This run uses the IHP SG13G2 PDK with a modified .lib file. The gates' delay, capacitance and power values were changed, so the results differ from those of the original IHP SG13G2. The other PDK files (.lef, .gds, wire RC) are unchanged.

File: src/rtl/acc_cpu_param.sv
// Parametrised accumulator CPU: FETCH/EXEC/HALTED sequencer, small register file,
// zero/carry flags, conditional branches and an instruction-valid fetch handshake.
module acc_cpu_param #(
  parameter int DATA_W = 8,
  parameter int PC_W   = 8,
  parameter int OPER_W = 4,
  parameter int NREGS  = 4
) (
  input  logic              clk,
  input  logic              reset_n,
  input  logic              run,
  input  logic              resume,
  input  logic [OPER_W+3:0] instr,
  input  logic              instr_valid,
  output logic [PC_W-1:0]   pc,
  output logic [DATA_W-1:0] acc,
  output logic              zero,
  output logic              carry,
  output logic              halted,
  output logic              retired
);

  localparam int INSTR_W = 4 + OPER_W;
  localparam int REG_AW  = (NREGS > 1) ? $clog2(NREGS) : 1;

  typedef enum logic [1:0] {
    S_FETCH  = 2'd0,
    S_EXEC   = 2'd1,
    S_HALTED = 2'd2
  } state_e;

  typedef enum logic [3:0] {
    OP_NOP  = 4'h0,
    OP_LDI  = 4'h1,
    OP_ADDI = 4'h2,
    OP_SUBI = 4'h3,
    OP_LD   = 4'h4,
    OP_ST   = 4'h5,
    OP_ADD  = 4'h6,
    OP_AND  = 4'h7,
    OP_OR   = 4'h8,
    OP_XOR  = 4'h9,
    OP_SHL  = 4'hA,
    OP_SHR  = 4'hB,
    OP_JMP  = 4'hC,
    OP_JZ   = 4'hD,
    OP_JC   = 4'hE,
    OP_HALT = 4'hF
  } opcode_e;

  state_e               state_q, state_d;
  logic [PC_W-1:0]      pc_q, pc_d;
  logic [DATA_W-1:0]    acc_q, acc_d;
  logic                 zero_q, zero_d;
  logic                 carry_q, carry_d;
  logic [INSTR_W-1:0]   ir_q, ir_d;
  logic [DATA_W-1:0]    regs_q [NREGS];

  opcode_e              opcode;
  logic [OPER_W-1:0]    operand;
  logic [DATA_W-1:0]    imm;
  logic [REG_AW-1:0]    reg_idx;
  logic [DATA_W-1:0]    reg_rdata;
  logic [PC_W-1:0]      target;
  logic [PC_W-1:0]      pc_inc;
  logic [DATA_W:0]      add_imm;
  logic [DATA_W:0]      sub_imm;
  logic [DATA_W:0]      add_reg;
  logic [DATA_W-1:0]    result;
  logic                 acc_wr;
  logic                 reg_we;

  assign opcode    = opcode_e'(ir_q[INSTR_W-1 -: 4]);
  assign operand   = ir_q[OPER_W-1:0];
  assign imm       = DATA_W'(operand);
  assign reg_idx   = operand[REG_AW-1:0];
  assign reg_rdata = regs_q[reg_idx];
  assign target    = PC_W'(operand);
  assign pc_inc    = pc_q + PC_W'(1);

  // The extra top bit of each sum is the carry-out, or the borrow for the subtract.
  assign add_imm = {1'b0, acc_q} + {1'b0, imm};
  assign sub_imm = {1'b0, acc_q} - {1'b0, imm};
  assign add_reg = {1'b0, acc_q} + {1'b0, reg_rdata};

  always_comb begin
    state_d = state_q;
    pc_d    = pc_q;
    acc_d   = acc_q;
    zero_d  = zero_q;
    carry_d = carry_q;
    ir_d    = ir_q;
    reg_we  = 1'b0;
    acc_wr  = 1'b0;
    result  = acc_q;

    case (state_q)
      S_FETCH: begin
        if (run && instr_valid) begin
          ir_d    = instr;
          state_d = S_EXEC;
        end
      end

      S_EXEC: begin
        state_d = S_FETCH;
        pc_d    = pc_inc;
        // Branch conditions see the flags as they were before this instruction.
        case (opcode)
          OP_NOP: ;
          OP_LDI: begin
            acc_wr = 1'b1;
            result = imm;
          end
          OP_ADDI: begin
            acc_wr  = 1'b1;
            result  = add_imm[DATA_W-1:0];
            carry_d = add_imm[DATA_W];
          end
          OP_SUBI: begin
            acc_wr  = 1'b1;
            result  = sub_imm[DATA_W-1:0];
            carry_d = sub_imm[DATA_W];
          end
          OP_LD: begin
            acc_wr = 1'b1;
            result = reg_rdata;
          end
          OP_ST:  reg_we = 1'b1;
          OP_ADD: begin
            acc_wr  = 1'b1;
            result  = add_reg[DATA_W-1:0];
            carry_d = add_reg[DATA_W];
          end
          // Logic ops take their second operand from the register file, like ADD.
          OP_AND: begin
            acc_wr = 1'b1;
            result = acc_q & reg_rdata;
          end
          OP_OR: begin
            acc_wr = 1'b1;
            result = acc_q | reg_rdata;
          end
          OP_XOR: begin
            acc_wr = 1'b1;
            result = acc_q ^ reg_rdata;
          end
          OP_SHL: begin
            acc_wr  = 1'b1;
            result  = {acc_q[DATA_W-2:0], 1'b0};
            carry_d = acc_q[DATA_W-1];
          end
          OP_SHR: begin
            acc_wr  = 1'b1;
            result  = {1'b0, acc_q[DATA_W-1:1]};
            carry_d = acc_q[0];
          end
          OP_JMP: pc_d = target;
          OP_JZ: begin
            if (zero_q) pc_d = target;
          end
          OP_JC: begin
            if (carry_q) pc_d = target;
          end
          OP_HALT: state_d = S_HALTED;
          default: ;
        endcase

        if (acc_wr) begin
          acc_d  = result;
          zero_d = (result == '0);
        end
      end

      S_HALTED: begin
        if (resume) state_d = S_FETCH;
      end

      default: state_d = S_FETCH;
    endcase
  end

  always_ff @(posedge clk or negedge reset_n) begin
    if (!reset_n) begin
      state_q <= S_FETCH;
      pc_q    <= '0;
      acc_q   <= '0;
      zero_q  <= 1'b0;
      carry_q <= 1'b0;
      ir_q    <= '0;
    end else begin
      state_q <= state_d;
      pc_q    <= pc_d;
      acc_q   <= acc_d;
      zero_q  <= zero_d;
      carry_q <= carry_d;
      ir_q    <= ir_d;
    end
  end

  always_ff @(posedge clk or negedge reset_n) begin
    if (!reset_n) begin
      for (int i = 0; i < NREGS; i++) regs_q[i] <= '0;
    end else if (reg_we) begin
      regs_q[reg_idx] <= acc_q;
    end
  end

  // Retire is decoded from state so an async reset mid-EXEC drops it at once.
  assign pc      = pc_q;
  assign acc     = acc_q;
  assign zero    = zero_q;
  assign carry   = carry_q;
  assign halted  = (state_q == S_HALTED);
  assign retired = (state_q == S_EXEC);

endmodule

File: config.mk
export PLATFORM = ihp-sg13g2
export DESIGN_NAME = acc_cpu_param
export DESIGN_NICKNAME = d
export VERILOG_FILES = /design/src/rtl/acc_cpu_param.sv
export SDC_FILE = /design/constraint.sdc
export NUM_CORES = 1
export LEC_CHECK = 0
export ABC_AREA = 1
export BUFFER_PORTS_ARGS = -buffer_cell sg13g2_buf_1
export CAP_MARGIN = 20
export CORE_UTILIZATION = 55
export DETAILED_ROUTE_END_ITERATION = 8
export HOLD_SLACK_MARGIN = 0.03
export LIB_FILES = /design/modified/sg13g2_stdcell_typ_1p20V_25C.lib
export PLACE_DENSITY_LB_ADDON = 0.12
export SKIP_LAST_GASP = 1
export SLEW_MARGIN = 20
export SYNTH_ARGS = -nofsm -noshare
export SYNTH_HDL_FRONTEND = slang
export SYNTH_SLANG_ARGS = --single-unit
File: constraint.sdc
create_clock -name clk -period 1.9 [get_ports clk]
set_input_delay 0.19 -clock clk [delete_from_list [all_inputs] [get_ports clk]]
set_output_delay 0.19 -clock clk [all_outputs]
set_load 0.01 [all_outputs]
File: ihp-sg13g2_excerpts/config.mk
# Excerpt of ihp-sg13g2/config.mk
# The design's config.mk overrides what is set with ?=.
export DONT_USE_CELLS += \
sg13g2_lgcp_1 \
sg13g2_sighold \
sg13g2_slgcp_1 \
sg13g2_dfrbp_2
export IO_PLACER_V ?= Metal2
export IO_PLACER_H ?= Metal3
export CORE_MARGIN ?= 17.5
export PLACE_DENSITY ?= 0.65
export MIN_ROUTING_LAYER    ?= Metal2
export MAX_ROUTING_LAYER    ?= Metal5
File: ihp-sg13g2_excerpts/tech.lef
# Excerpt of ihp-sg13g2/lef/sg13g2_tech.lef
LAYER Metal2
  TYPE ROUTING ;
  DIRECTION VERTICAL ;
  PITCH 0.48 ;
  WIDTH 0.20 ;
END Metal2
LAYER Metal3
  TYPE ROUTING ;
  DIRECTION HORIZONTAL ;
  PITCH 0.42 ;
  WIDTH 0.20 ;
END Metal3
LAYER Metal4
  TYPE ROUTING ;
  DIRECTION VERTICAL ;
  PITCH 0.48 ;
  WIDTH 0.20 ;
END Metal4
LAYER Metal5
  TYPE ROUTING ;
  DIRECTION HORIZONTAL ;
  PITCH 0.42 ;
  WIDTH 0.20 ;
END Metal5
# Excerpt of ihp-sg13g2/lef/sg13g2_stdcell.lef
SITE CoreSite
  CLASS CORE ;
  SIZE 0.48 BY 3.78 ;
END CoreSite
File: ihp-sg13g2_excerpts/setRC.tcl
# Excerpt of ihp-sg13g2/setRC.tcl
# Resistance in kohm and capacitance in pF, per um of wire. Final timing uses extracted values instead.
set_layer_rc -layer Metal2 -resistance 2.53519E-03 -capacitance 1.69121E-04
set_layer_rc -layer Metal3 -resistance 1.54329E-03 -capacitance 1.82832E-04
set_layer_rc -layer Metal4 -resistance 6.31424E-04 -capacitance 1.66454E-04
set_layer_rc -layer Metal5 -resistance 6.84051E-04 -capacitance 8.57431E-05
set_wire_rc -signal -resistance 2.07259E-03 -capacitance 1.73072E-04
set_wire_rc -clock -resistance 2.48603E-03 -capacitance 1.44812E-04
File: ihp-sg13g2_excerpts/modified/cells.lib
/* Modified .lib (not the original IHP SG13G2 values) */
/* An excerpt, not the whole library; the values are the modified ones that the flow read. It holds,
   for a selection of cell families, the type with the most total area after synthesis (run 1). It
   also covers part of the worst setup path after synthesis (run 1). Some of that path's arcs have
   their delay table, with only the index points near the path's slews and loads. Where several
   tables fit an arc's edges, the slowest sets its delay; tables that set no delay on this path are
   left out. Further tables are examples, with their first few index points only. Other cells,
   attributes and tables are omitted. */
/* /design/modified/sg13g2_stdcell_typ_1p20V_25C.lib (modified) */
library (sg13g2_stdcell_typ_1p20V_25C) {
  delay_model : table_lookup;
  capacitive_load_unit (1,pf);
  leakage_power_unit : "1pW";
  time_unit : "1ns";
  voltage_unit : "1V";
  nom_voltage : 1.2;
  power_lut_template (POWER_7x7ds1) {
    variable_1 : input_transition_time;
    variable_2 : total_output_net_capacitance;
  }
  lu_table_template (TIMING_DELAY_7x7ds1) {
    variable_1 : input_net_transition;
    variable_2 : total_output_net_capacitance;
  }
  power_lut_template (passive_POWER_7x1ds1) {
    variable_1 : input_transition_time;
  }
  cell (sg13g2_a21oi_1) {
    area : 9.072;
    cell_leakage_power : 99.595;
    pin (Y) {
      direction : "output";
      function : "!((A1*A2)+B1)";
    }
    pin (A1) {
      direction : "input";
      capacitance : 0.00313448;
    }
    pin (A2) {
      direction : "input";
      capacitance : 0.00317147;
    }
    pin (B1) {
      direction : "input";
      capacitance : 0.00299342;
    }
  }
  cell (sg13g2_a21oi_2) {
    area : 14.5152;
    pin (Y) {
      direction : "output";
      function : "!((A1*A2)+B1)";
      timing () {
        related_pin : "A1";
        timing_sense : negative_unate;
        timing_type : combinational;
        cell_rise (TIMING_DELAY_7x7ds1) {
          index_1 ("0.0186, 0.0966");
          index_2 ("0.001, 0.0468");
          values ( \
            "0.0443968, 0.185661", \
            "0.0699898, 0.219329" \
          );
        }
      }
    }
    pin (A1) {
      direction : "input";
      capacitance : 0.00604556;
    }
    pin (A2) {
      direction : "input";
      capacitance : 0.00632349;
    }
    pin (B1) {
      direction : "input";
      capacitance : 0.00586571;
    }
  }
  cell (sg13g2_and2_1) {
    area : 9.072;
    cell_leakage_power : 158.251;
    pin (X) {
      direction : "output";
      function : "(A*B)";
      timing () {
        related_pin : "A";
        timing_sense : positive_unate;
        timing_type : combinational;
        cell_rise (TIMING_DELAY_7x7ds1) {
          index_1 ("0.0186, 0.0966");
          index_2 ("0.001, 0.0234, 0.039");
          values ( \
            "0.0967943, 0.19722, 0.261026", \
            "0.143791, 0.245638, 0.309333" \
          );
        }
      }
    }
    pin (A) {
      direction : "input";
      capacitance : 0.00241543;
    }
    pin (B) {
      direction : "input";
      capacitance : 0.00240931;
    }
  }
  cell (sg13g2_buf_16) {
    area : 45.36;
    pin (X) {
      direction : "output";
      function : "A";
      timing () {
        related_pin : "A";
        timing_sense : positive_unate;
        timing_type : combinational;
        cell_rise (TIMING_DELAY_7x7ds1) {
          index_1 ("0.0966, 0.174");
          index_2 ("0.001, 0.3744");
          values ( \
            "0.140415, 0.253164", \
            "0.177039, 0.292812" \
          );
        }
      }
    }
    pin (A) {
      direction : "input";
      capacitance : 0.0132989;
    }
  }
  cell (sg13g2_buf_8) {
    area : 23.5872;
    cell_leakage_power : 845.082;
    pin (X) {
      direction : "output";
      function : "A";
    }
    pin (A) {
      direction : "input";
      capacitance : 0.00668131;
    }
  }
  cell (sg13g2_dfrbpq_1) {
    area : 48.9888;
    cell_leakage_power : 484.99;
    pin (Q) {
      direction : "output";
      function : "IQ";
      timing () {
        related_pin : "CLK";
        timing_sense : non_unate;
        timing_type : rising_edge;
        cell_rise (TIMING_DELAY_7x7ds1) {
          index_1 ("0.0186, 0.0966");
          index_2 ("0.0234, 0.039, 0.0648");
          values ( \
            "0.338981, 0.405254, 0.515215", \
            "0.397344, 0.463795, 0.573208" \
          );
        }
      }
    }
    pin (CLK) {
      direction : "input";
      capacitance : 0.0025758;
      internal_power () {
        rise_power (passive_POWER_7x1ds1) {
          index_1 ("0.0186, 0.0966");
          values ( \
            "0.0163493, 0.0157775" \
          );
        }
      }
    }
    pin (D) {
      direction : "input";
      capacitance : 0.00132025;
    }
    pin (RESET_B) {
      direction : "input";
      capacitance : 0.00473059;
    }
    ff (IQ,IQN) {
      clear : "RESET_B'";
      clocked_on : "CLK";
      next_state : "D";
    }
  }
  cell (sg13g2_inv_1) {
    area : 5.4432;
    cell_leakage_power : 74.3438;
    pin (Y) {
      direction : "output";
      function : "!(A)";
    }
    pin (A) {
      direction : "input";
      capacitance : 0.00272408;
    }
  }
  cell (sg13g2_inv_2) {
    area : 7.2576;
    pin (Y) {
      direction : "output";
      function : "!(A)";
      timing () {
        related_pin : "A";
        timing_sense : negative_unate;
        timing_type : combinational;
        cell_fall (TIMING_DELAY_7x7ds1) {
          index_1 ("0.0966, 0.174");
          index_2 ("0.001, 0.0468");
          values ( \
            "0.0461944, 0.158286", \
            "0.057999, 0.204106" \
          );
        }
      }
    }
    pin (A) {
      direction : "input";
      capacitance : 0.00539114;
    }
  }
  cell (sg13g2_mux2_1) {
    area : 18.144;
    cell_leakage_power : 236.485;
    pin (X) {
      direction : "output";
      function : "(!S*A0)+(S*A1)";
      timing () {
        related_pin : "A0";
        timing_sense : positive_unate;
        timing_type : combinational;
        cell_rise (TIMING_DELAY_7x7ds1) {
          index_1 ("0.0186, 0.0966, 0.174");
          index_2 ("0.001, 0.0234");
          values ( \
            "0.103424, 0.195873", \
            "0.149915, 0.242799", \
            "0.181552, 0.275605" \
          );
        }
      }
    }
    pin (A0) {
      direction : "input";
      capacitance : 0.00241908;
    }
    pin (A1) {
      direction : "input";
      capacitance : 0.00250961;
    }
    pin (S) {
      direction : "input";
      capacitance : 0.00439377;
    }
  }
  cell (sg13g2_nand2_1) {
    area : 7.2576;
    cell_leakage_power : 82.8705;
    pin (Y) {
      direction : "output";
      function : "!(A*B)";
      internal_power () {
        related_pin : "B";
        rise_power (POWER_7x7ds1) {
          index_1 ("0.0186, 0.0966, 0.174");
          index_2 ("0.001, 0.0234");
          values ( \
            "0.00239769, 0.00257904", \
            "0.00221017, 0.00241171", \
            "0.00235317, 0.00233591" \
          );
        }
      }
    }
    pin (A) {
      direction : "input";
      capacitance : 0.00245304;
    }
    pin (B) {
      direction : "input";
      capacitance : 0.0025314;
    }
  }
  cell (sg13g2_nand2_2) {
    area : 10.8864;
    pin (Y) {
      direction : "output";
      function : "!(A*B)";
      timing () {
        related_pin : "A";
        timing_sense : negative_unate;
        timing_type : combinational;
        cell_fall (TIMING_DELAY_7x7ds1) {
          index_1 ("0.0186, 0.0966");
          index_2 ("0.001, 0.0468");
          values ( \
            "0.0283142, 0.131057", \
            "0.0496375, 0.173283" \
          );
        }
      }
    }
    pin (A) {
      direction : "input";
      capacitance : 0.00475288;
    }
    pin (B) {
      direction : "input";
      capacitance : 0.00485616;
    }
  }
  cell (sg13g2_nor2_1) {
    area : 7.2576;
    cell_leakage_power : 106.142;
    pin (Y) {
      direction : "output";
      function : "!(A+B)";
    }
    pin (A) {
      direction : "input";
      capacitance : 0.0026758;
    }
    pin (B) {
      direction : "input";
      capacitance : 0.00256877;
    }
  }
  cell (sg13g2_nor3_2) {
    area : 16.3296;
    pin (Y) {
      direction : "output";
      function : "!(A+B+C)";
      timing () {
        related_pin : "B";
        timing_sense : negative_unate;
        timing_type : combinational;
        cell_rise (TIMING_DELAY_7x7ds1) {
          index_1 ("0.0186, 0.0966");
          index_2 ("0.001, 0.0468");
          values ( \
            "0.0989872, 0.412174", \
            "0.136543, 0.456687" \
          );
        }
      }
    }
    pin (A) {
      direction : "input";
      capacitance : 0.00506853;
    }
    pin (B) {
      direction : "input";
      capacitance : 0.00506158;
    }
    pin (C) {
      direction : "input";
      capacitance : 0.00490323;
    }
  }
  cell (sg13g2_o21ai_1) {
    area : 9.072;
    cell_leakage_power : 234.284;
    pin (Y) {
      direction : "output";
      function : "!((A1+A2)*B1)";
      timing () {
        related_pin : "B1";
        timing_sense : negative_unate;
        timing_type : combinational;
        when : "(!A1 * A2)";
        cell_fall (TIMING_DELAY_7x7ds1) {
          index_1 ("0.0186, 0.0966");
          index_2 ("0.001, 0.0234, 0.039");
          values ( \
            "0.0326698, 0.1342, 0.202963", \
            "0.054911, 0.176448, 0.246246" \
          );
        }
      }
      internal_power () {
        related_pin : "B1";
        rise_power (POWER_7x7ds1) {
          index_1 ("0.0186, 0.0966");
          index_2 ("0.001, 0.0234");
          values ( \
            "0.00302075, 0.00393678", \
            "0.00274719, 0.00351578" \
          );
        }
      }
    }
    pin (A1) {
      direction : "input";
      capacitance : 0.00249495;
    }
    pin (A2) {
      direction : "input";
      capacitance : 0.00247204;
    }
    pin (B1) {
      direction : "input";
      capacitance : 0.00237513;
    }
  }
  cell (sg13g2_xor2_1) {
    area : 14.5152;
    cell_leakage_power : 188.513;
    pin (X) {
      direction : "output";
      function : "(A^B)";
      timing () {
        related_pin : "A";
        timing_sense : positive_unate;
        timing_type : combinational;
        when : "!B";
        cell_rise (TIMING_DELAY_7x7ds1) {
          index_1 ("0.0186, 0.0966");
          index_2 ("0.001, 0.0234");
          values ( \
            "0.0725538, 0.207696", \
            "0.109789, 0.244247" \
          );
        }
      }
    }
    pin (A) {
      direction : "input";
      capacitance : 0.00568782;
    }
    pin (B) {
      direction : "input";
      capacitance : 0.00508425;
    }
  }
}
Results with the modified .lib:
Word-level counts from Yosys, hierarchy flattened:

Cells that the tools add are included.

* flip-flop bits (word level): 60
* latch bits: 0
* bits in writable memories: 0
* ROM bits: 0
* input port bits: 13
* output and inout port bits: 20
* memories kept: 0

* $add $sub $neg: 4
* multipliers: 0
* div/mod/pow operators: 0
* $lt $le $gt $ge: 2
* equal/unequal tests: 19
* shifts and indexed selects: 0
* mux-type cells: 20
* bitwise gates (word level): 4
* reductions and logical operators: 10

Operator list (count)
* $pmux W8 S10: 1
* $mux W8: 6
* $bwmux W32: 1
* $eq A4 B4 Y1 const B: 8
* $pmux W8 S3: 1
* $bmux W8 S2: 1
* $demux W8 S2: 1
* $eq A4 B3 Y1 const B: 4
* $reduce_or A10 Y1: 1
* $add A8 B4 Y9: 1
* $add A8 B8 Y9: 1
* $sub A8 B4 Y9: 1
* $add A8 B1 Y8 const B: 1
* $and A8 B8 Y8: 1
* $eq A4 B2 Y1 const B: 2
* $logic_not A8 Y1: 1
* $or A8 B8 Y8: 1
* $reduce_and A2 Y1: 4
* $xor A8 B8 Y8: 1
* $mux W2: 3
* $pmux W2 S3: 1
* $pmux W1 S5: 1
* $reduce_bool A5 Y1: 1
* $eq A4 B1 Y1 const B: 1
* 9 further kinds: 14

Logic depth before layout (Yosys ltp):

Gate-level depths: netlist (run 1).

* word-level depth: 8
* depth in mapped cells: 23
* mapped depth without buffers: 22

Worst setup path after synthesis (run 1):

OpenSTA, ideal clock, no wires.

* kind: register to register
* start: register ir_q[1]
* end: register zero_q, in the netlist zero
* arrival time: 1.684 ns
* data required time: 1.705 ns
* slack: 0.021 ns
* cell stages (with the launch flop): 17
* cells stage by stage: dfrbpq_1 -> buf_16 -> xor2_1 -> inv_2 -> nand2_2 -> nand2_2 -> nand2_2 -> o21ai_1 -> a21oi_2 -> nand2_2 -> inv_2 -> nand3_1 -> nand3_1 -> nand3b_1 -> nor3_2 -> nand2_2 -> o21ai_1

* cells in the longest elaborated chain, start to end: 8

Ends and longest elaborated chain
* from (decl): line 56 `logic [INSTR_W-1:0] ir_q, ir_d;`
* from (signal assigned): line 197 `ir_q <= ir_d;`
* $not A2 Y3 (not written as such): line 77 `assign reg_rdata = regs_q[reg_idx];`
* $bmux W8 S2: line 77
* $mux W8 (not written as such) (2 in a row): line 77
* $add A8 B8 Y9, or another cell as far along: line 84 `assign add_reg = {1'b0, acc_q} + {1'b0, reg_rdata};`
* $pmux W8 S10 *: line 109 `case (opcode)`
* $mux W8 *: line 97 `case (state_q)`
* $logic_not A8 Y1 *: line 171 `zero_d = (result == '0);`
* to (signal assigned): line 195 `zero_q <= zero_d;`
* to (decl): line 54 `logic zero_q, zero_d;`

Every way passes the cells marked *; elsewhere a longest branch is shown, timed or not. The select of a mux whose other input is x is not followed.
A chain may end at the register's enable or synchronous reset.

Final worst setup path (run 1):

Ends and elaborated chain as after synthesis.

The excerpt's cells in the synthesized netlist (run 1):

Cells by type
* dfrbpq_1: count 60, total area 2939.3 µm²
* nand2_1: count 154, total area 1117.7 µm²
* o21ai_1: count 86, total area 780.2 µm²
* inv_1: count 77, total area 419.1 µm²
* nand2_2: count 27, total area 293.9 µm²
* buf_8: count 11, total area 259.5 µm²
* a21oi_1: count 23, total area 208.7 µm²
* nor2_1: count 19, total area 137.9 µm²
* inv_2: count 14, total area 101.6 µm²
* xor2_1: count 4, total area 58.1 µm²
* nor3_2: count 3, total area 49.0 µm²
* buf_16: count 1, total area 45.4 µm²
* a21oi_2: count 2, total area 29.0 µm²
* mux2_1: count 1, total area 18.1 µm²
* and2_1: count 1, total area 9.1 µm²
* other types (17): count 108, total area 1103.0 µm²
* all cells: count 591, total area 7569.6 µm²

Cell delays on the worst setup path before layout (run 1):

OpenSTA, ideal clock, no wires.

* kind: register to register
* launch clock arrival: 0.0000 ns

Arc by arc
* dfrbpq_1: pins CLK->Q, transitions rise->rise, input slew 0.0000 ns, load capacitance 0.0234 pF, cell delay 0.3252 ns, arrival at the output 0.3252 ns
* buf_16: pins A->X, transitions rise->rise, input slew 0.1579 ns, load capacitance 0.0505 pF, cell delay 0.1847 ns, arrival at the output 0.5098 ns
* xor2_1: pins A->X, transitions rise->rise, input slew 0.0493 ns, load capacitance 0.0130 pF, cell delay 0.1595 ns, arrival at the output 0.6694 ns
* inv_2: pins A->Y, transitions rise->fall, input slew 0.1370 ns, load capacitance 0.0071 pF, cell delay 0.0696 ns, arrival at the output 0.7390 ns
* nand2_2: pins A->Y, transitions fall->rise, input slew 0.0489 ns, load capacitance 0.0075 pF, cell delay 0.0391 ns, arrival at the output 0.7781 ns
* nand2_2: pins A->Y, transitions rise->fall, input slew 0.0374 ns, load capacitance 0.0070 pF, cell delay 0.0476 ns, arrival at the output 0.8257 ns
* nand2_2: pins A->Y, transitions fall->rise, input slew 0.0374 ns, load capacitance 0.0056 pF, cell delay 0.0327 ns, arrival at the output 0.8584 ns
* o21ai_1: pins B1->Y, transitions rise->fall, input slew 0.0345 ns, load capacitance 0.0111 pF, cell delay 0.0849 ns, arrival at the output 0.9433 ns
* a21oi_2: pins A1->Y, transitions fall->rise, input slew 0.0906 ns, load capacitance 0.0075 pF, cell delay 0.0890 ns, arrival at the output 1.0324 ns
* nand2_2: pins A->Y, transitions rise->fall, input slew 0.0644 ns, load capacitance 0.0126 pF, cell delay 0.0701 ns, arrival at the output 1.1024 ns
* inv_2: pins A->Y, transitions fall->rise, input slew 0.0579 ns, load capacitance 0.0050 pF, cell delay 0.0444 ns, arrival at the output 1.1468 ns
* nand3_1: pins A->Y, transitions rise->fall, input slew 0.0342 ns, load capacitance 0.0080 pF, cell delay 0.0940 ns, arrival at the output 1.2408 ns
* nand3_1: pins A->Y, transitions fall->rise, input slew 0.0954 ns, load capacitance 0.0026 pF, cell delay 0.0560 ns, arrival at the output 1.2968 ns
* nand3b_1: pins B->Y, transitions rise->fall, input slew 0.0416 ns, load capacitance 0.0051 pF, cell delay 0.0905 ns, arrival at the output 1.3872 ns
* nor3_2: pins B->Y, transitions fall->rise, input slew 0.0725 ns, load capacitance 0.0051 pF, cell delay 0.1531 ns, arrival at the output 1.5404 ns
* nand2_2: pins B->Y, transitions rise->fall, input slew 0.1124 ns, load capacitance 0.0048 pF, cell delay 0.0710 ns, arrival at the output 1.6114 ns
* o21ai_1: pins A2->Y, transitions fall->rise, input slew 0.0377 ns, load capacitance 0.0013 pF, cell delay 0.0727 ns, arrival at the output 1.6840 ns

* arrival time: 1.6840 ns
* data required time: 1.7046 ns
* slack: 0.0206 ns

Results with the modified .lib:
==> impl_metrics.tcl, run 1 <==
set metrics [dict create \
    grt_pass1_wl_um 26230 \
    synth_area_leaders "dfrbpq_1 (39%), nand2_1 (15%), o21ai_1 (10%), inv_1 (5.5%), nand3_1 (5.5%)" \
    die_area_um2 23200 \
    metal2_length_um 8368 \
    cpPeakStageDelay_ps 360 \
    drtAntennaViolNets 0 \
    peakVddDrop_mv 11.69 \
    htree_levels 4 \
    port_buffers 32 \
    wl_um 16060 \
    layout_min_cycle_time_ps 2124 \
    fin_ws_ps -223.7 \
    io_pins 33 \
    grt_overflow 0 \
    setup_viol 6 \
    drv_fanout 1 \
    ys_seq_area_frac 0.3883 \
    area_growth_pct 21.28 \
    drc 0 \
    cp_max_fo 4 \
    insertion_delay_ps 490 \
    clock-root-buffer "buf_4" \
    cts_made_buffers 17 \
    top_layer "Metal5" \
    drt_iter0_drc 321 \
    crit_chain "buf_8 > xor2_1 > buf_1 > nand2b_2 > nand2_2 > nand2_2 > a21o_1 > nand2_2 > nand3_1 > nand2b_2 > o21ai_1 > a21oi_1 > nor3_2 > nand2_2 > o21ai_1" \
    relSlewSlack 0.8401 \
    yosysWarnings 1 \
    grt_pass1_vias 4306 \
    critPathBufInv 2 \
    n_fill_cell 716 \
    cellLeakagePower_nw 339.3 \
    synthDistinctLibCells 32 \
    wl_per_cell_um 20.64 \
    endpoint_kind "flip-flop" \
    rsz0062_at_grt "yes" \
    fin_crit_sh 1.118 \
    path_delay_family "simple AND/OR/NAND/NOR gates" \
    num_vias 4477 \
    rows 30 \
    chipHeight_um 152.3 \
    layout.area.seq_um2 2950 \
    fmax_mhz 470.9 \
    final_cell_mix "buf_1 (163), nand2_1 (151), o21ai_1 (86)" \
    path_clk_slew_ps 60 \
    cts.sinks 60 \
    antenna_cells 0 \
    fin_area_um2 9181 \
    finClkSkew_ps 11.54 \
    syn_area_per_cell_um2 12.81 \
    multiInputGateArea_um2 3674 \
    final_common_cell "buf_1" \
    grt_usage 0.09691 \
    finalSetupTns_ps -788.1 \
    wl_metal4_um 817 \
    whs_ps 93.17 \
    status "finished, violations left" \
    hold_viol_final 0 \
    final_nets 789 \
    crit_slowest_cell "dfrbpq_2" \
    yosysTopAreaCell "dfrbpq_1" \
    tightestPinTransition_ps 401.0 \
    crit_type "flip-flop to flip-flop" \
    gp_congestion 0.4830 \
    drt_pre_antenna_iters 4 \
    cp.arrival_ps 2430 \
    wl_metal3_um 6830 \
    start_kind "flip-flop" \
    critical_path_required_ps 2210 \
    fp.coreArea_um2 13230 \
    tritoncts "done" \
    clockBufferDepth 2 \
    placed_area_um2 8406 \
    die_width_um 152.3 \
    slew_violations 0 \
    maxCapViolations 0 \
    drive_gt1_frac 0.1491 \
    hold_class "input pin to flip-flop" \
    syn_area_um2 7570 \
    start_util 0.5723 \
    power_density_nw_per_um2 702.4 \
    grt_max_degree 17 \
    antenna_found_initial 0 \
    synth_nets 604 \
    viasPerCell 5.754 \
    violations "fanout limit, setup timing" \
    crit_path_frequent_cell "nand2_2" \
    synthCells 591 \
    nWellTaps 0 \
    dp_hpwl_um 12430 \
    ys_ff_latch 60 \
    yosysTopAreaCellShare 0.3883 \
]
-- worst paths after layout --
path	from	end	slack (ps)	depth (start not counted)
max	ir_q[1]	zero	-220	15
min	run	ir_q[2]	90	3
max reg2reg	ir_q[1]	zero	-220	15
min reg2reg	regs_q[11]	regs_q[11]	420	2
max in group asynchronous	reset_n	pc[4]	1120	3
min in group asynchronous	reset_n	regs_q[22]	170	1
-- layout make-up --
class,count,share of cell area
multi-input combinational,412,0.4002
sequential,60,0.3213
timing repair buffer,189,0.1680
inverter,96,0.06542
clock buffer,17,0.04269
clock inverter,4,0.002372
-- cell usage after synthesis --
master	instances
buf_2	1
mux2_1	1
a21oi_1	23
a22oi_1	3
nand3b_1	5
inv_4	3
buf_1	7
inv_1	77
nand2_2	27
o21ai_1	86
nor4_1	1
nor3_1	2
nor2_2	8
nor2b_1	1
dfrbpq_1	60
nand2b_1	9
nor3_2	3
buf_4	3
nor2_1	19
inv_2	14
inv_8	2
nand2b_2	3
and2_1	1
buf_8	11
nand4_1	9
buf_16	1
a21oi_2	2
xnor2_1	3
nand2_1	154
a21o_1	2
xor2_1	4
nand3_1	46
-- per-stage QoR --
stage | power, mW | cells | worst slack [ps] | utilization
global route | 6.770 | 778 | -355.2 | 0.6941
CTS | 6.413 | 774 | -153.1 | 0.6879
detailed placement | 5.009 | 737 | -316.3 | 0.6355
finish | 6.448 | 778 | -223.7 | 0.6941
global placement | 4.978 | 737 | -198.5 | 0.6355
floorplan | 4.536 | 591 | 20.57 | -
-- logic make-up (layout without fill, tap and decap cells) --
group | Yosys count | in the layout | share of synthesized area
simple gates | 288 | 288 | 0.3219
flops | 60 | 60 | 0.3883
compound gates | 116 | 116 | 0.1421
xor+xnor | 7 | 7 | 0.01342
mux | 1 | 1 | 0.002397
buf+inv | 119 | 306 | 0.1318
-- what timing repair did --
| action | CTS | global route |
|---|---|---|
| setup buffers | 7 | 6 |
| setup endpoints to repair | 8 | 9 |
| gates resized for setup | 14 | 18 |
| pin swaps | 3 | 9 |
| endpoints found under the hold margin | 9 | 0 |
| hold buffers | 9 | 0 |
-- report_power, final --
group | internal, mW | switching (mW)
logic | 0.958 | 0.933
clock network | 0.964 | 0.354
registers | 3.08 | 0.160
-- state kept, by name, indices dropped and copies added, names as in the netlist --
name / cells
acc: 8
carry: 1
ir_q: 8
pc: 8
regs_q: 32
state_q: 2
zero: 1
-- routing by layer --
| metal | global-route usage | up-vias |
|---|---|---|
| Metal3 | 0.1445 | 150 |
| Metal2 | 0.2549 | 2015 |
| Metal5 | 0 | - |
| Metal1 | - | 2306 |
| Metal4 | 0.001956 | 6 |
-- worst reg2reg max path, stage by stage (launching register included) --
cell,delay [ps]
dfrbpq_2,360
buf_8,160
xor2_1,140
buf_1,160
nand2b_2,80
nand2_2,40
nand2_2,60
a21o_1,150
nand2_2,50
nand3_1,80
nand2b_2,140
o21ai_1,110
a21oi_1,60
nor3_2,160
nand2_2,90
o21ai_1,100
No activity file was read; power rests on OpenSTA's default activity.
==> run 2: changes to the inputs <==
==> constraint.sdc (replaced) <==
create_clock -name clk -period 1.8 [get_ports clk]
set_input_delay 0.18 -clock clk [delete_from_list [all_inputs] [get_ports clk]]
set_output_delay 0.18 -clock clk [all_outputs]
set_load 0.01 [all_outputs]
Results with the modified .lib:
==> run 2 against run 1 <==
  * Sequential power is 5% higher
  * Clock power is 12% higher
  * Global-route usage is 0.098 points lower
  * Die area stayed put
  * Cell area is 2.4% higher
  * The flow still finishes with violations (fanout limit, setup timing)
  * Critical path depth is 3 higher
  * Worst setup slack worse by 130 ps
  * Count of clock-buffer cells in the layout is 9 higher
  * Cell count is 2.7% higher
  * Worst hold slack worse by 5.1 ps
  * Utilization is 1.6 points higher
  * Critical endpoint unchanged
  * Flip-flop and latch count stayed put
==> impl_metrics.tcl, run 2 (synthesized netlist as in run 1, its figures left out) <==
set metrics [dict create \
    status "finished, violations left" \
    violations "fanout limit, setup timing" \
    layout_min_cycle_time_ps 2151 \
    die_width_um 152.3 \
    metal4_usage 0.001565 \
    hold_path_startpoint "run" \
    final_cells 799 \
    crit_type "flip-flop to flip-flop" \
    cp_max_fo 6 \
    clock-root-buffer "buf_4" \
    start_kind "flip-flop" \
    fin_crit_sh 1.195 \
    nWellTaps 0 \
    grt_pass1_wl_um 26600 \
    finalSetupTns_ps -1650 \
    endpoint_kind "flip-flop" \
    rsz0062_at_grt "yes" \
    cts.sinks 60 \
    finClkSkew_ps 10.48 \
    grt_pass1_vias 4529 \
    p_clk_frac 0.213 \
    grt_max_degree 17 \
    largest_reg_flops 32 \
    start_util 0.5723 \
    holdPathStages 3 \
    final_cell_mix "buf_1 (174), nand2_1 (146), o21ai_1 (86)" \
    drive_gt1_frac 0.1677 \
    power_frac_seq 0.490 \
    dp_hpwl_um 12270 \
    r2r-start "ir_q[1]" \
    fin_ws_ps -350.9 \
    tightestPinTransition_ps 354.7 \
    min_to "ir_q[2]" \
    peakVddDrop_mv 18.87 \
    whs_ps 88.06 \
    htree_levels 4 \
    placed_cells 745 \
    grtUsagemetal3 0.1533 \
    r2r_setup_slack_ps -350 \
    n_fill_cell 679 \
    hold_class "input pin to flip-flop" \
    final_common_cell "buf_1" \
    drt_pre_antenna_iters 5 \
    gp_congestion 0.4806 \
    area_growth_pct 24.14 \
    num_vias 4574 \
    clockBufferDepth 2 \
    grt_overflow 0 \
    fmax_mhz 464.9 \
    power.share.combinational 0.297 \
    power_density_nw_per_um2 741.8 \
    critical_path_required_ps 2090 \
    drtAntennaViolNets 0 \
    layout.area.seq_um2 2952 \
    grtUsagemetal2 0.2392 \
    setup_viol 7 \
    die_area_um2 23200 \
    antenna_cells 0 \
    chipHeight_um 152.3 \
    io_pins 33 \
    multiInputGateArea_um2 3698 \
    p_int_mw 5.397 \
    rr_endpoint "zero" \
    tritoncts "done" \
    antenna_found_initial 0 \
    path_clk_slew_ps 50 \
    grt_usage 0.09594 \
    switching_power_mw 1.573 \
    cts_made_buffers 17 \
    wl_um 16230 \
    maxCapViolations 0 \
    hold_viol_final 0 \
    drc 0 \
    grt.busiest_layer "Metal2" \
    port_buffers 32 \
    insertion_delay_ps 480 \
    viasPerCell 5.725 \
    final_nets 801 \
    cp.arrival_ps 2440 \
    wl_per_cell_um 20.32 \
    relSlewSlack 0.8585 \
    regMostFlops "regs_q" \
    cellLeakagePower_nw 333.9 \
    slew_violations 0 \
    fp.coreArea_um2 13230 \
    switching_share 0.2257 \
    drt_iter0_drc 257 \
    rr_worst_depth 18 \
    drv_fanout 1 \
    rows 30 \
]
run 2: cell count changes in the layout (fill, tap and decap cells not counted), sizes merged:
cell  previous run  this run
buf            197       218
run 2: area by class of cell:
| cell class | count | share of cell area |
|---|---|---|
| Inverter | 96 | 0.06391 |
| Sequential cell | 60 | 0.3142 |
| Clock buffer | 26 | 0.04866 |
| Multi-Input combinational cell | 412 | 0.3935 |
| Clock inverter | 4 | 0.002317 |
| Timing Repair Buffer | 201 | 0.1774 |
run 2: repair_timing:
action,4_1_cts,5_1_grt
setup buffers,6,12
endpoints found under the setup margin,40,43
pin swaps,6,10
hold endpoints to repair,9,0
gates resized for setup,18,26
hold buffers,9,0
run 2: worst max path at each step:
| stage | to | from | depth (start not counted) | slack [ps] |
|---|---|---|---|---|
| final | zero | ir_q[1] | 18 | -350 |
| after global routing | zero | ir_q[1] | 20 | -520 |
| after CTS | zero | ir_q[1] | 16 | -290 |
| after detailed placement | zero | ir_q[1] | 16 | -290 |
| after global placement | zero | ir_q[1] | 16 | -260 |
| after floorplan | zero | ir_q[1] | 14 | -2 |
run 2: routing by layer:
layer | wire [um] | up-vias | share of wire
Metal1 | - | 2331 | -
Metal2 | 8233 | 2098 | 0.51
Metal3 | 7145 | 143 | 0.44
Metal4 | 848 | 2 | 0.052
Metal5 | 5 | - | 0.00031
run 2: worst max-delay path, stage by stage, from the launching register on:
cell and delay [ps]:
dfrbpq_2 340, buf_1 140, buf_1 120, nand2_2 60, inv_4 50, buf_2 130, nand2_1 50, o21ai_1 60
nor2_1 140, nand2_1 100, nand2_1 60, inv_1 70, nand2_1 40, nand4_1 110, a21oi_1 100, nand3_1 130
nor2_2 100, nand2_1 70, o21ai_1 90
run 2: through the flow:
step / power (mW) / setup slack [ps] / util / cell area, um2
after floorplan: 4.792 / -1.662 / - / 7575
after global placement: 5.296 / -261.2 / 0.6406 / 8473
after detailed placement: 5.328 / -289.7 / 0.6406 / 8473
after CTS: 6.869 / -288.6 / 0.6966 / 9214
after global routing: 7.291 / -523.3 / 0.7104 / 9397
final: 6.970 / -350.9 / 0.7104 / 9397
run 2: power groups by stage:
stage | clock [mW] | combinational, mW | sequential, mW
2_1_floorplan | 0 | 1.38 | 3.41
3_3_place_gp | 0 | 1.85 | 3.45
3_5_place_dp | 0 | 1.88 | 3.45
4_1_cts | 1.50 | 1.95 | 3.41
5_1_grt | 1.56 | 2.29 | 3.44
6_report | 1.48 | 2.07 | 3.41
